<file path="src/rtl/branch_outcome_queue.sv">
// In-order branch tracking queue between fetch-time prediction and execute-time resolution.
// Optional saturating resolve/mispredict statistics are enabled with macro BOQ_STATS_EN.
module branch_outcome_queue #(
    parameter int PC_WIDTH  = 8,
    parameter int GHR_WIDTH = 8,
    parameter int DEPTH     = 8
) (
    input  logic                         clk,
    input  logic                         reset,
    input  logic                         alloc_valid,
    output logic                         alloc_ready,
    input  logic [PC_WIDTH-1:0]          alloc_pc,
    input  logic                         alloc_pred,
    input  logic [GHR_WIDTH-1:0]         alloc_ghr,
    input  logic                         resolve_valid,
    input  logic                         resolve_taken,
    output logic                         upd_valid,
    output logic [PC_WIDTH-1:0]          upd_pc,
    output logic                         upd_taken,
    output logic [GHR_WIDTH-1:0]         upd_ghr,
    output logic                         mispredict,
    output logic [GHR_WIDTH-1:0]         repair_ghr,
    output logic [$clog2(DEPTH+1)-1:0]   count,
    output logic                         full,
    output logic                         empty,
    output logic                         underflow
`ifdef BOQ_STATS_EN
    ,
    output logic [15:0]                  stat_resolved,
    output logic [15:0]                  stat_mispred
`endif
);

    localparam int PW = (DEPTH > 1) ? $clog2(DEPTH) : 1;
    localparam int CW = $clog2(DEPTH + 1);

    logic [PC_WIDTH-1:0]  pc_mem   [DEPTH];
    logic                 pred_mem [DEPTH];
    logic [GHR_WIDTH-1:0] ghr_mem  [DEPTH];

    logic [PW-1:0] rd_ptr;
    logic [PW-1:0] wr_ptr;
    logic          do_alloc;
    logic          do_pop;
    logic          head_mis;

    assign full        = (count == CW'(DEPTH));
    assign empty       = (count == '0);
    assign alloc_ready = !full;
    assign do_alloc    = alloc_valid && alloc_ready;
    assign do_pop      = resolve_valid && !empty;
    assign head_mis    = do_pop && (pred_mem[rd_ptr] != resolve_taken);

    // Entry storage needs no reset: validity is tracked entirely by pointers and count.
    always_ff @(posedge clk) begin
        if (do_alloc) begin
            pc_mem[wr_ptr]   <= alloc_pc;
            pred_mem[wr_ptr] <= alloc_pred;
            ghr_mem[wr_ptr]  <= alloc_ghr;
        end
    end

    always_ff @(posedge clk) begin
        if (reset) begin
            rd_ptr     <= '0;
            wr_ptr     <= '0;
            count      <= '0;
            upd_valid  <= 1'b0;
            mispredict <= 1'b0;
            upd_pc     <= '0;
            upd_taken  <= 1'b0;
            upd_ghr    <= '0;
            repair_ghr <= '0;
            underflow  <= 1'b0;
        end else begin
            if (do_pop) begin
                rd_ptr <= rd_ptr + PW'(1);
            end
            // A mispredict discards every younger entry, including one allocated this cycle.
            if (head_mis) begin
                wr_ptr <= rd_ptr + PW'(1);
                count  <= '0;
            end else begin
                if (do_alloc) begin
                    wr_ptr <= wr_ptr + PW'(1);
                end
                case ({do_alloc, do_pop})
                    2'b10:   count <= count + CW'(1);
                    2'b01:   count <= count - CW'(1);
                    default: count <= count;
                endcase
            end

            upd_valid  <= do_pop;
            mispredict <= head_mis;
            if (do_pop) begin
                upd_pc     <= pc_mem[rd_ptr];
                upd_taken  <= resolve_taken;
                upd_ghr    <= ghr_mem[rd_ptr];
                repair_ghr <= {ghr_mem[rd_ptr][GHR_WIDTH-2:0], resolve_taken};
            end

            if (resolve_valid && empty) begin
                underflow <= 1'b1;
            end
        end
    end

`ifdef BOQ_STATS_EN
    always_ff @(posedge clk) begin
        if (reset) begin
            stat_resolved <= '0;
            stat_mispred  <= '0;
        end else begin
            if (upd_valid && (stat_resolved != 16'hFFFF)) begin
                stat_resolved <= stat_resolved + 16'd1;
            end
            if (mispredict && (stat_mispred != 16'hFFFF)) begin
                stat_mispred <= stat_mispred + 16'd1;
            end
        end
    end
`endif

endmodule

</file>
<file path="config.mk">
export PLATFORM = asap7
export DESIGN_NAME = branch_outcome_queue
export DESIGN_NICKNAME = d
export VERILOG_FILES = /design/src/rtl/branch_outcome_queue.sv
export SDC_FILE = /design/constraint.sdc
export NUM_CORES = 1
export LEC_CHECK = 0
export ABC_CLOCK_PERIOD_IN_PS = 347
export BUFFER_PORTS_ARGS = -buffer_cell BUFx2_ASAP7_75t_R
export CAP_MARGIN = 15
export CORE_MARGIN = 3
export CORE_UTILIZATION = 45
export CORNER = BC
export CTS_BUF_LIST = BUFx8_ASAP7_75t_R
export CTS_CLUSTER_DIAMETER = 25
export CTS_CLUSTER_SIZE = 10
export DETAILED_ROUTE_END_ITERATION = 8
export PLACE_DENSITY = 0.74
export SLEW_MARGIN = 40
export SYNTH_ARGS = -nofsm -noshare
export SYNTH_HDL_FRONTEND = slang
export SYNTH_SLANG_ARGS = --single-unit
</file>
<file path="constraint.sdc">
# times in ps, capacitances in fF
create_clock -name clk -period 347 [get_ports clk]
set_input_delay 34.7 -clock clk [delete_from_list [all_inputs] [get_ports clk]]
set_output_delay 34.7 -clock clk [all_outputs]
set_load 5 [all_outputs]
</file>
==> results of run 1 <==
area by class of cell:
cell class	count	area, um^2
Clock buffer	20	3.499
Clock inverter	12	0.7144
Fill cell	1225	123.1
Inverter	102	4.520
Multi-Input combinational cell	550	52.40
Sequential cell	169	49.31
Tap cell	114	3.324
Timing Repair Buffer	73	5.847
synthesized netlist by cell type, drive strengths merged (4+ instances only):
cell	instances
DFFHQN	169
AND3	16
AO21	147
AND2	12
OAI21	4
NOR2	126
INV	102
BUF	72
XNOR2	4
OA211	85
NAND2	86
OR3	37
OA21	19
flip-flops by register name (all words and copies together) (netlist names), named ones only:
register / flops
upd_pc: 8
upd_ghr: 8
repair_ghr: 1
rd_ptr: 3
mispredict: 1
wr_ptr: 3
count: 4
upd_valid: 1
pred_mem: 8
pc_mem: 64
ghr_mem: 64
underflow: 1
power groups by stage:
stage	clock network [mW]	logic (mW)	registers (mW)
floorplan	0	1.42	1.57
global placement	0	1.49	1.62
detailed placement	0	1.51	1.62
CTS	0.534	1.51	1.60
global route	0.554	1.58	1.62
finish	0.531	1.50	1.60
per-layer routing:
metal  vias to the layer above  wire, um
M5                           0        68
M4                          55       185
M1                        2964         -
M7                           -         0
M3                         295       915
M6                           0         0
M2                        3792       930
worst register-to-register path: cells and delay by family, from the launching register on:
kind                     cells  stage delay (ps)
flip-flops                   1               62
adder cells (fa/ha/maj)      1               24
XOR/XNOR                     1               20
AO/OA/AOI/OAI                1               15
AND/OR/NAND/NOR              6              123
buffers and inverters        1               13
worst min-delay path by stage:
stage	slack (ps)	startpoint	to
after floorplan	31	reset	mispredict$_SDFF_PP0_
final	8	alloc_ghr[6]	ghr_mem[1][6]$_DFFE_PP_
after detailed placement	45	pc_mem[7][5]$_DFFE_PP_	pc_mem[7][5]$_DFFE_PP_
after global placement	45	pred_mem[7]$_DFFE_PP_	pred_mem[7]$_DFFE_PP_
after global routing	6	alloc_pc[2]	pc_mem[6][2]$_DFFE_PP_
after CTS	6	alloc_ghr[6]	ghr_mem[1][6]$_DFFE_PP_
through the flow:
step | cells | utilization, %
after floorplan | 893 | -
after global placement | 1007 | 47.52
after detailed placement | 1007 | 47.52
after CTS | 1040 | 49.29
after global routing | 1040 | 49.29
final | 1040 | 49.29
repair_timing:
action / in CTS / in global routing
endpoints found under the setup margin: 0 / 0
hold buffers: 1 / 0
setup buffers: 0 / 0
resized for setup: 0 / 0
hold endpoints to repair: 2 / 0
layout by cell type, fill, tap and decap left out, types with 2 or more instances in the layout:
cell type / instances
DFFHQNx1: 167
AO21x1: 144
NOR2x1: 125
INVx1: 105
NAND2x1: 86
OA211x2: 85
BUFx2: 57
OR3x1: 37
BUFx8: 20
OA21x2: 19
AND3x1: 16
BUFx3: 11
AND2x2: 10
BUFx6f: 5
OAI21x1: 4
XNOR2x2: 4
INVx2: 4
AO21x2: 3
INVx3: 3
AND4x2: 2
OR2x2: 2
AND2x4: 2
OR4x1: 2
OA22x2: 2
XOR2x2: 2
DFFHQNx2: 2
logic make-up after synthesis:
logic type | after synthesis
AO/OA/AOI/OAI | 258
AND/OR/NAND/NOR | 285
adder cells (fa/ha/maj) | 1
buffers and inverters | 174
flip-flops | 169
XOR/XNOR | 6
==> impl_metrics.py, run 1 <==
metrics = {
    "place": {
        "place_area_um2": 115.3,
        "routabilityCongestion": 0.5282,
        "hpwl_mm": 1.363,
        "io_buffers": 56,
        "dp_slack_ps": 80.97,
    },
    "detailed_routing": {
        "postRouteAntennaNets": 0,
        "drt_iter0_markers": 167,
        "viasPerCell": 6.833,
        "wl_per_cell_um": 2.019,
        "routed_wl_mm": 2.100,
        "via_count": 7106,
        "dr.pass1.iters": 4,
        "drcViolationCount": 0,
    },
    "die": {
        "floorplan.rows": 57,
        "ios": 57,
        "design.die.area_um2": 476.4,
        "start_util_pct": 46.46,
        "core_area_um2": 242.7,
        "die_h_um": 21.83,
        "die_w_um": 21.83,
    },
    "yosys": {
        "syn_inst": 893,
        "synth-simple-area-share_pct": 22.71,
        "synth_warnings": 1,
        "ys_seq_area_share_pct": 43.71,
        "synth_comb_area_leader": "compound AO/OA/AOI/OAI gates",
        "netlist_top_cells_area": "DFFHQNx1, AO21x1, NOR2x1, OA211x2, NAND2x1",
        "ys_ff_latch": 169,
        "yosysUniqueCellTypes": 29,
        "syn_avg_cell_area_um2": 0.1262,
        "netlist.area_leader.share_pct": 43.71,
        "async_reset_ff_share_pct": 0,
        "synth_ff_type": "DFFHQNx1",
        "syn_nets": 916,
        "synthAdderAreaFrac_pct": 0.1811,
        "synth-compound-area-share_pct": 22.74,
        "synth.largest_area_cell": "DFFHQNx1",
        "synth-xor-area-share_pct": 0.8536,
        "syn_area_um2": 112.7,
    },
    "pwr": {
        "switching_share_pct": 34.21,
        "ir_drop_uv": 9615,
        "clkPwrFrac_pct": 14.6,
        "p_sw_mw": 1.242,
        "power.internal_mw": 2.389,
        "p_seq_share_pct": 44.0,
        "p_leak_nw": 75.74,
        "pwr-share-comb_pct": 41.4,
        "p_per_area_nw_per_um2": 30360,
        "total_power_mw": 3.632,
    },
    "clocking": {
        "clock-sinks": 169,
        "cts.htree.levels": 4,
        "clk_latency_ps": 48,
        "cts_buffer_depth": 2,
        "path_clk_slew_ps": 14,
        "cts_tree": "done",
        "cts_buffers": 17,
        "cts-root-buf": "BUFx8",
    },
    "worst_setup_path": {
        "crit_arrival_ps": 304,
        "critPathBufInv": 1,
        "worstSetupStartpointType": "flop",
        "r2r_setup_slack_ps": 84,
        "cp-startpoint": "count[3]$_SDFFE_PP0P_",
        "path_max_fanout": 9,
        "cp_cell_sequence": "AND4x2 > OR2x2 > NOR2x1 > FAx1 > INVx1 > OR3x1 > AO21x1 > AND2x2 > XNOR2x2 > AND3x1",
        "path_delay_family": "simple AND/OR/NAND/NOR gates",
        "cpPeakStageDelay_ps": 62,
        "crit_path_end_kind": "flop",
        "reg2reg_to": "count[2]$_SDFFE_PP0P_",
        "slowest_stage": "DFFHQNx1",
        "crit_end": "count[2]$_SDFFE_PP0P_",
        "r2r-start": "count[3]$_SDFFE_PP0P_",
        "reg2reg_depth": 10,
        "criticalPathCategory": "flop to flop",
        "crit_required_ps": 388,
        "path_depth": 10,
    },
    "job": {
        "maxCapViolCount": 0,
    },
    "sta": {
        "finalWorstSetupSlack_ps": 83.89,
        "rsz0062_at_grt": "false",
        "relSlewSlack_pct": 57.97,
        "min_period_ps": 263.1,
        "skew_ps": 3.045,
        "fmax_mhz": 3801,
        "finalSetupTns_ps": 0,
        "hold_ws_ps": 7.638,
        "setup_viol": 0,
        "finalCritPeriodShare_pct": 75.83,
        "hold_violations": 0,
        "tightest_slew_ps": 134.5,
        "maxSlewViolCount": 0,
    },
    "grt": {
        "m4_usage_pct": 1.584,
        "use_m3_pct": 9.393,
        "grt_max_degree": 52,
        "track_usage_pct": 5.259,
        "grt_pass1_vias": 6324,
        "overflow": 0,
        "grt_util_m2_pct": 12.82,
        "grt_pass1_wl_mm": 3.282,
        "grt.busiest_layer": "M2",
    },
    "cells_and_area": {
        "diodes": 0,
        "nets": 936,
        "drive_gt1_share_pct": 25.70,
        "syn_to_final_growth_pct": 6.104,
        "final_area_um2": 119.6,
    },
    "min_path": {
        "worstHoldPathCells": 2,
        "hold_path.class": "primary input to flop",
    },
    "outcome": {
        "status": "finished, final reports clean",
    },
}
Power figures use the tool's default switching activity.
==> inputs of run 2 (changes only) <==
--- a/config.mk
+++ b/config.mk
@@ -5,7 +5,7 @@
 export SDC_FILE = /design/constraint.sdc
 export NUM_CORES = 1
 export LEC_CHECK = 0
-export ABC_CLOCK_PERIOD_IN_PS = 347
+export ABC_CLOCK_PERIOD_IN_PS = 240
 export BUFFER_PORTS_ARGS = -buffer_cell BUFx2_ASAP7_75t_R
 export CAP_MARGIN = 15
 export CORE_MARGIN = 3
@@ -15,7 +15,7 @@
 export CTS_CLUSTER_DIAMETER = 25
 export CTS_CLUSTER_SIZE = 10
 export DETAILED_ROUTE_END_ITERATION = 8
-export PLACE_DENSITY = 0.74
+export PLACE_DENSITY = 0.77
 export SLEW_MARGIN = 40
 export SYNTH_ARGS = -nofsm -noshare
 export SYNTH_HDL_FRONTEND = slang
==> constraint.sdc (replaced) <==
# times in ps, capacitances in fF
create_clock -name clk -period 240 [get_ports clk]
set_input_delay 24 -clock clk [delete_from_list [all_inputs] [get_ports clk]]
set_output_delay 24 -clock clk [all_outputs]
set_load 5 [all_outputs]
==> run 2 against run 1 <==
- largest cell class unchanged
- global-route usage hardly changed
- sequential power is 42% higher
- register-to-register slack worse by 80 ps
- core utilization up 1.6 points
- final cell count rose by 4.0%
- fmax is 11% higher
- power increased by 47%
==> impl_metrics.py, run 2 (synthesized netlist as in run 1, its figures left out) <==
metrics = {
    "outcome": {
        "status": "finished, final reports clean",
    },
    "place": {
        "io_buffers": 56,
        "routabilityCongestion": 0.5227,
        "place_area_um2": 117.6,
        "hpwl_mm": 1.443,
    },
    "sta": {
        "relSlewSlack_pct": 62.88,
        "setup_viol": 0,
        "min_period_ps": 236.4,
        "hold_violations": 0,
        "rsz0062_at_grt": "true",
        "fmax_mhz": 4230,
        "skew_ps": 3.308,
        "maxSlewViolCount": 0,
        "tightest_slew_ps": 118.8,
        "finalCritPeriodShare_pct": 98.51,
    },
    "detailed_routing": {
        "route.m4.wl_um": 177,
        "wl_m3_um": 931,
        "wl_per_cell_um": 1.924,
        "drt_iter0_markers": 181,
        "dr.pass1.iters": 4,
        "postRouteAntennaNets": 0,
        "viasPerCell": 6.775,
        "top_layer": "M5",
        "drcViolationCount": 0,
        "routed_wl_mm": 2.082,
        "wl_m2_um": 922,
        "via_count": 7331,
    },
    "worst_setup_path": {
        "worstSetupStartpointType": "flop",
        "path_delay_family": "simple AND/OR/NAND/NOR gates",
        "cpPeakStageDelay_ps": 50,
        "path_max_fanout": 5,
        "crit_arrival_ps": 278,
        "slowest_stage": "DFFHQNx2",
        "crit_required_ps": 281,
        "criticalPathCategory": "flop to flop",
        "crit_path_end_kind": "flop",
        "critPathBufInv": 2,
        "cp_cell_sequence": "BUFx6f > NAND3x2 > OA21x2 > NOR2x2 > FAx1 > INVx1 > OR3x1 > AO21x1 > AND2x2 > XNOR2x2 > AND3x1",
    },
    "clocking": {
        "cts_buffers": 17,
        "cts_tree": "done",
        "cts_resized": 0,
        "cts.htree.levels": 4,
        "clock-sinks": 169,
        "path_clk_slew_ps": 13,
        "clk_latency_ps": 48,
        "cts-root-buf": "BUFx8",
        "cts_buffer_depth": 2,
    },
    "cells_and_area": {
        "nets": 978,
        "drive_gt1_share_pct": 29.55,
        "reg_top3": "ghr_mem x64, pc_mem x64",
        "layout_commonest_cell": "DFFHQNx1",
        "final_cell_mix": "DFFHQNx1, AO21x1, NOR2x1",
        "fillCellCount": 1189,
        "syn_to_final_growth_pct": 9.635,
        "utilization_pct": 50.93,
        "final_area_um2": 123.6,
        "diodes": 0,
    },
    "grt": {
        "grt_max_degree": 29,
        "grt_pass1_vias": 6580,
        "grt_pass1_wl_mm": 3.279,
        "track_usage_pct": 5.216,
        "overflow": 0,
    },
    "die": {
        "ios": 57,
        "core_area_um2": 242.7,
        "die_h_um": 21.83,
        "start_util_pct": 46.46,
        "die_w_um": 21.83,
        "design.die.area_um2": 476.4,
        "floorplan.rows": 57,
    },
    "job": {
        "maxCapViolCount": 0,
    },
    "pwr": {
        "total_power_mw": 5.356,
        "ir_drop_uv": 13610,
        "p_leak_nw": 79.77,
        "p_per_area_nw_per_um2": 43340,
    },
    "min_path": {
        "hold_path.class": "primary input to flop",
    },
}
-- run 2: changes by cell type in the layout (fill, tap and decap cells not counted), moves of 3 or more --
cell,before,now
BUFx2,57,75
BUFx3,11,30
BUFx6f,5,10
INVx1,105,102
INVx4,1,4
-- run 2: layout make-up --
class,count,area [um^2],area share [%]
sequential,169,49.34,39.92
multi-input combinational,550,52.46,42.44
clock buffer,20,3.499,2.831
clock inverter,12,0.9040,0.7314
tap,114,3.324,2.690
timing repair buffer,115,9.550,7.727
inverter,102,4.520,3.657
-- run 2: metal layers --
layer  global-route usage, %  up-vias
M1                         -     3047
M2                     12.84     3923
M3                     9.730      325
M4                     1.238       36
M5                     1.545        0
M6                         0        0
M7                         0        -
-- run 2: final timing paths --
| kind | to | depth (start not counted) | startpoint | slack (ps) |
|---|---|---|---|---|
| worst min register to register | pc_mem[7][0]$_DFFE_PP_ | 2 | pc_mem[7][0]$_DFFE_PP_ | 45 |
| worst max register to register | count[2]$_SDFFE_PP0P_ | 11 | count[0]$_SDFFE_PP0P_ | 4 |
| worst min-delay path | underflow$_SDFFE_PP0P_ | 3 | resolve_valid | 8 |
| worst max-delay path | count[2]$_SDFFE_PP0P_ | 11 | count[0]$_SDFFE_PP0P_ | 4 |
-- run 2: per-stage QoR --
stage          hold slack, ps  cells  setup TNS [ps]  setup WS (ps)
2_1_floorplan           20.36    893          -43.16         -43.16
3_3_place_gp            37.17   1029               0          3.100
3_5_place_dp            37.18   1029         -0.5147        -0.5147
4_1_cts                 6.157   1080               0          4.355
5_1_grt                 6.843   1082          -3.436         -3.436
6_report                7.813   1082               0          3.576
-- run 2: timing repair --
item,4_1_cts,5_1_grt
hold endpoints to repair,138,0
hold buffers,19,0
endpoints found under the setup margin,0,1
setup buffers,0,2
-- run 2: report_power, final --
group	total (mW)	internal (mW)	switching, mW
clock network	0.791	0.399	0.393
logic	2.29	1.20	1.09
registers	2.27	1.92	0.352
-- run 2: worst reg2reg max path, stage by stage, from the launching register on --
cell	delay [ps]
DFFHQNx2	50
BUFx6f	18
NAND3x2	12
OA21x2	21
NOR2x2	9
FAx1	20
INVx1	12
OR3x1	21
AO21x1	15
AND2x2	15
XNOR2x2	20
AND3x1	17
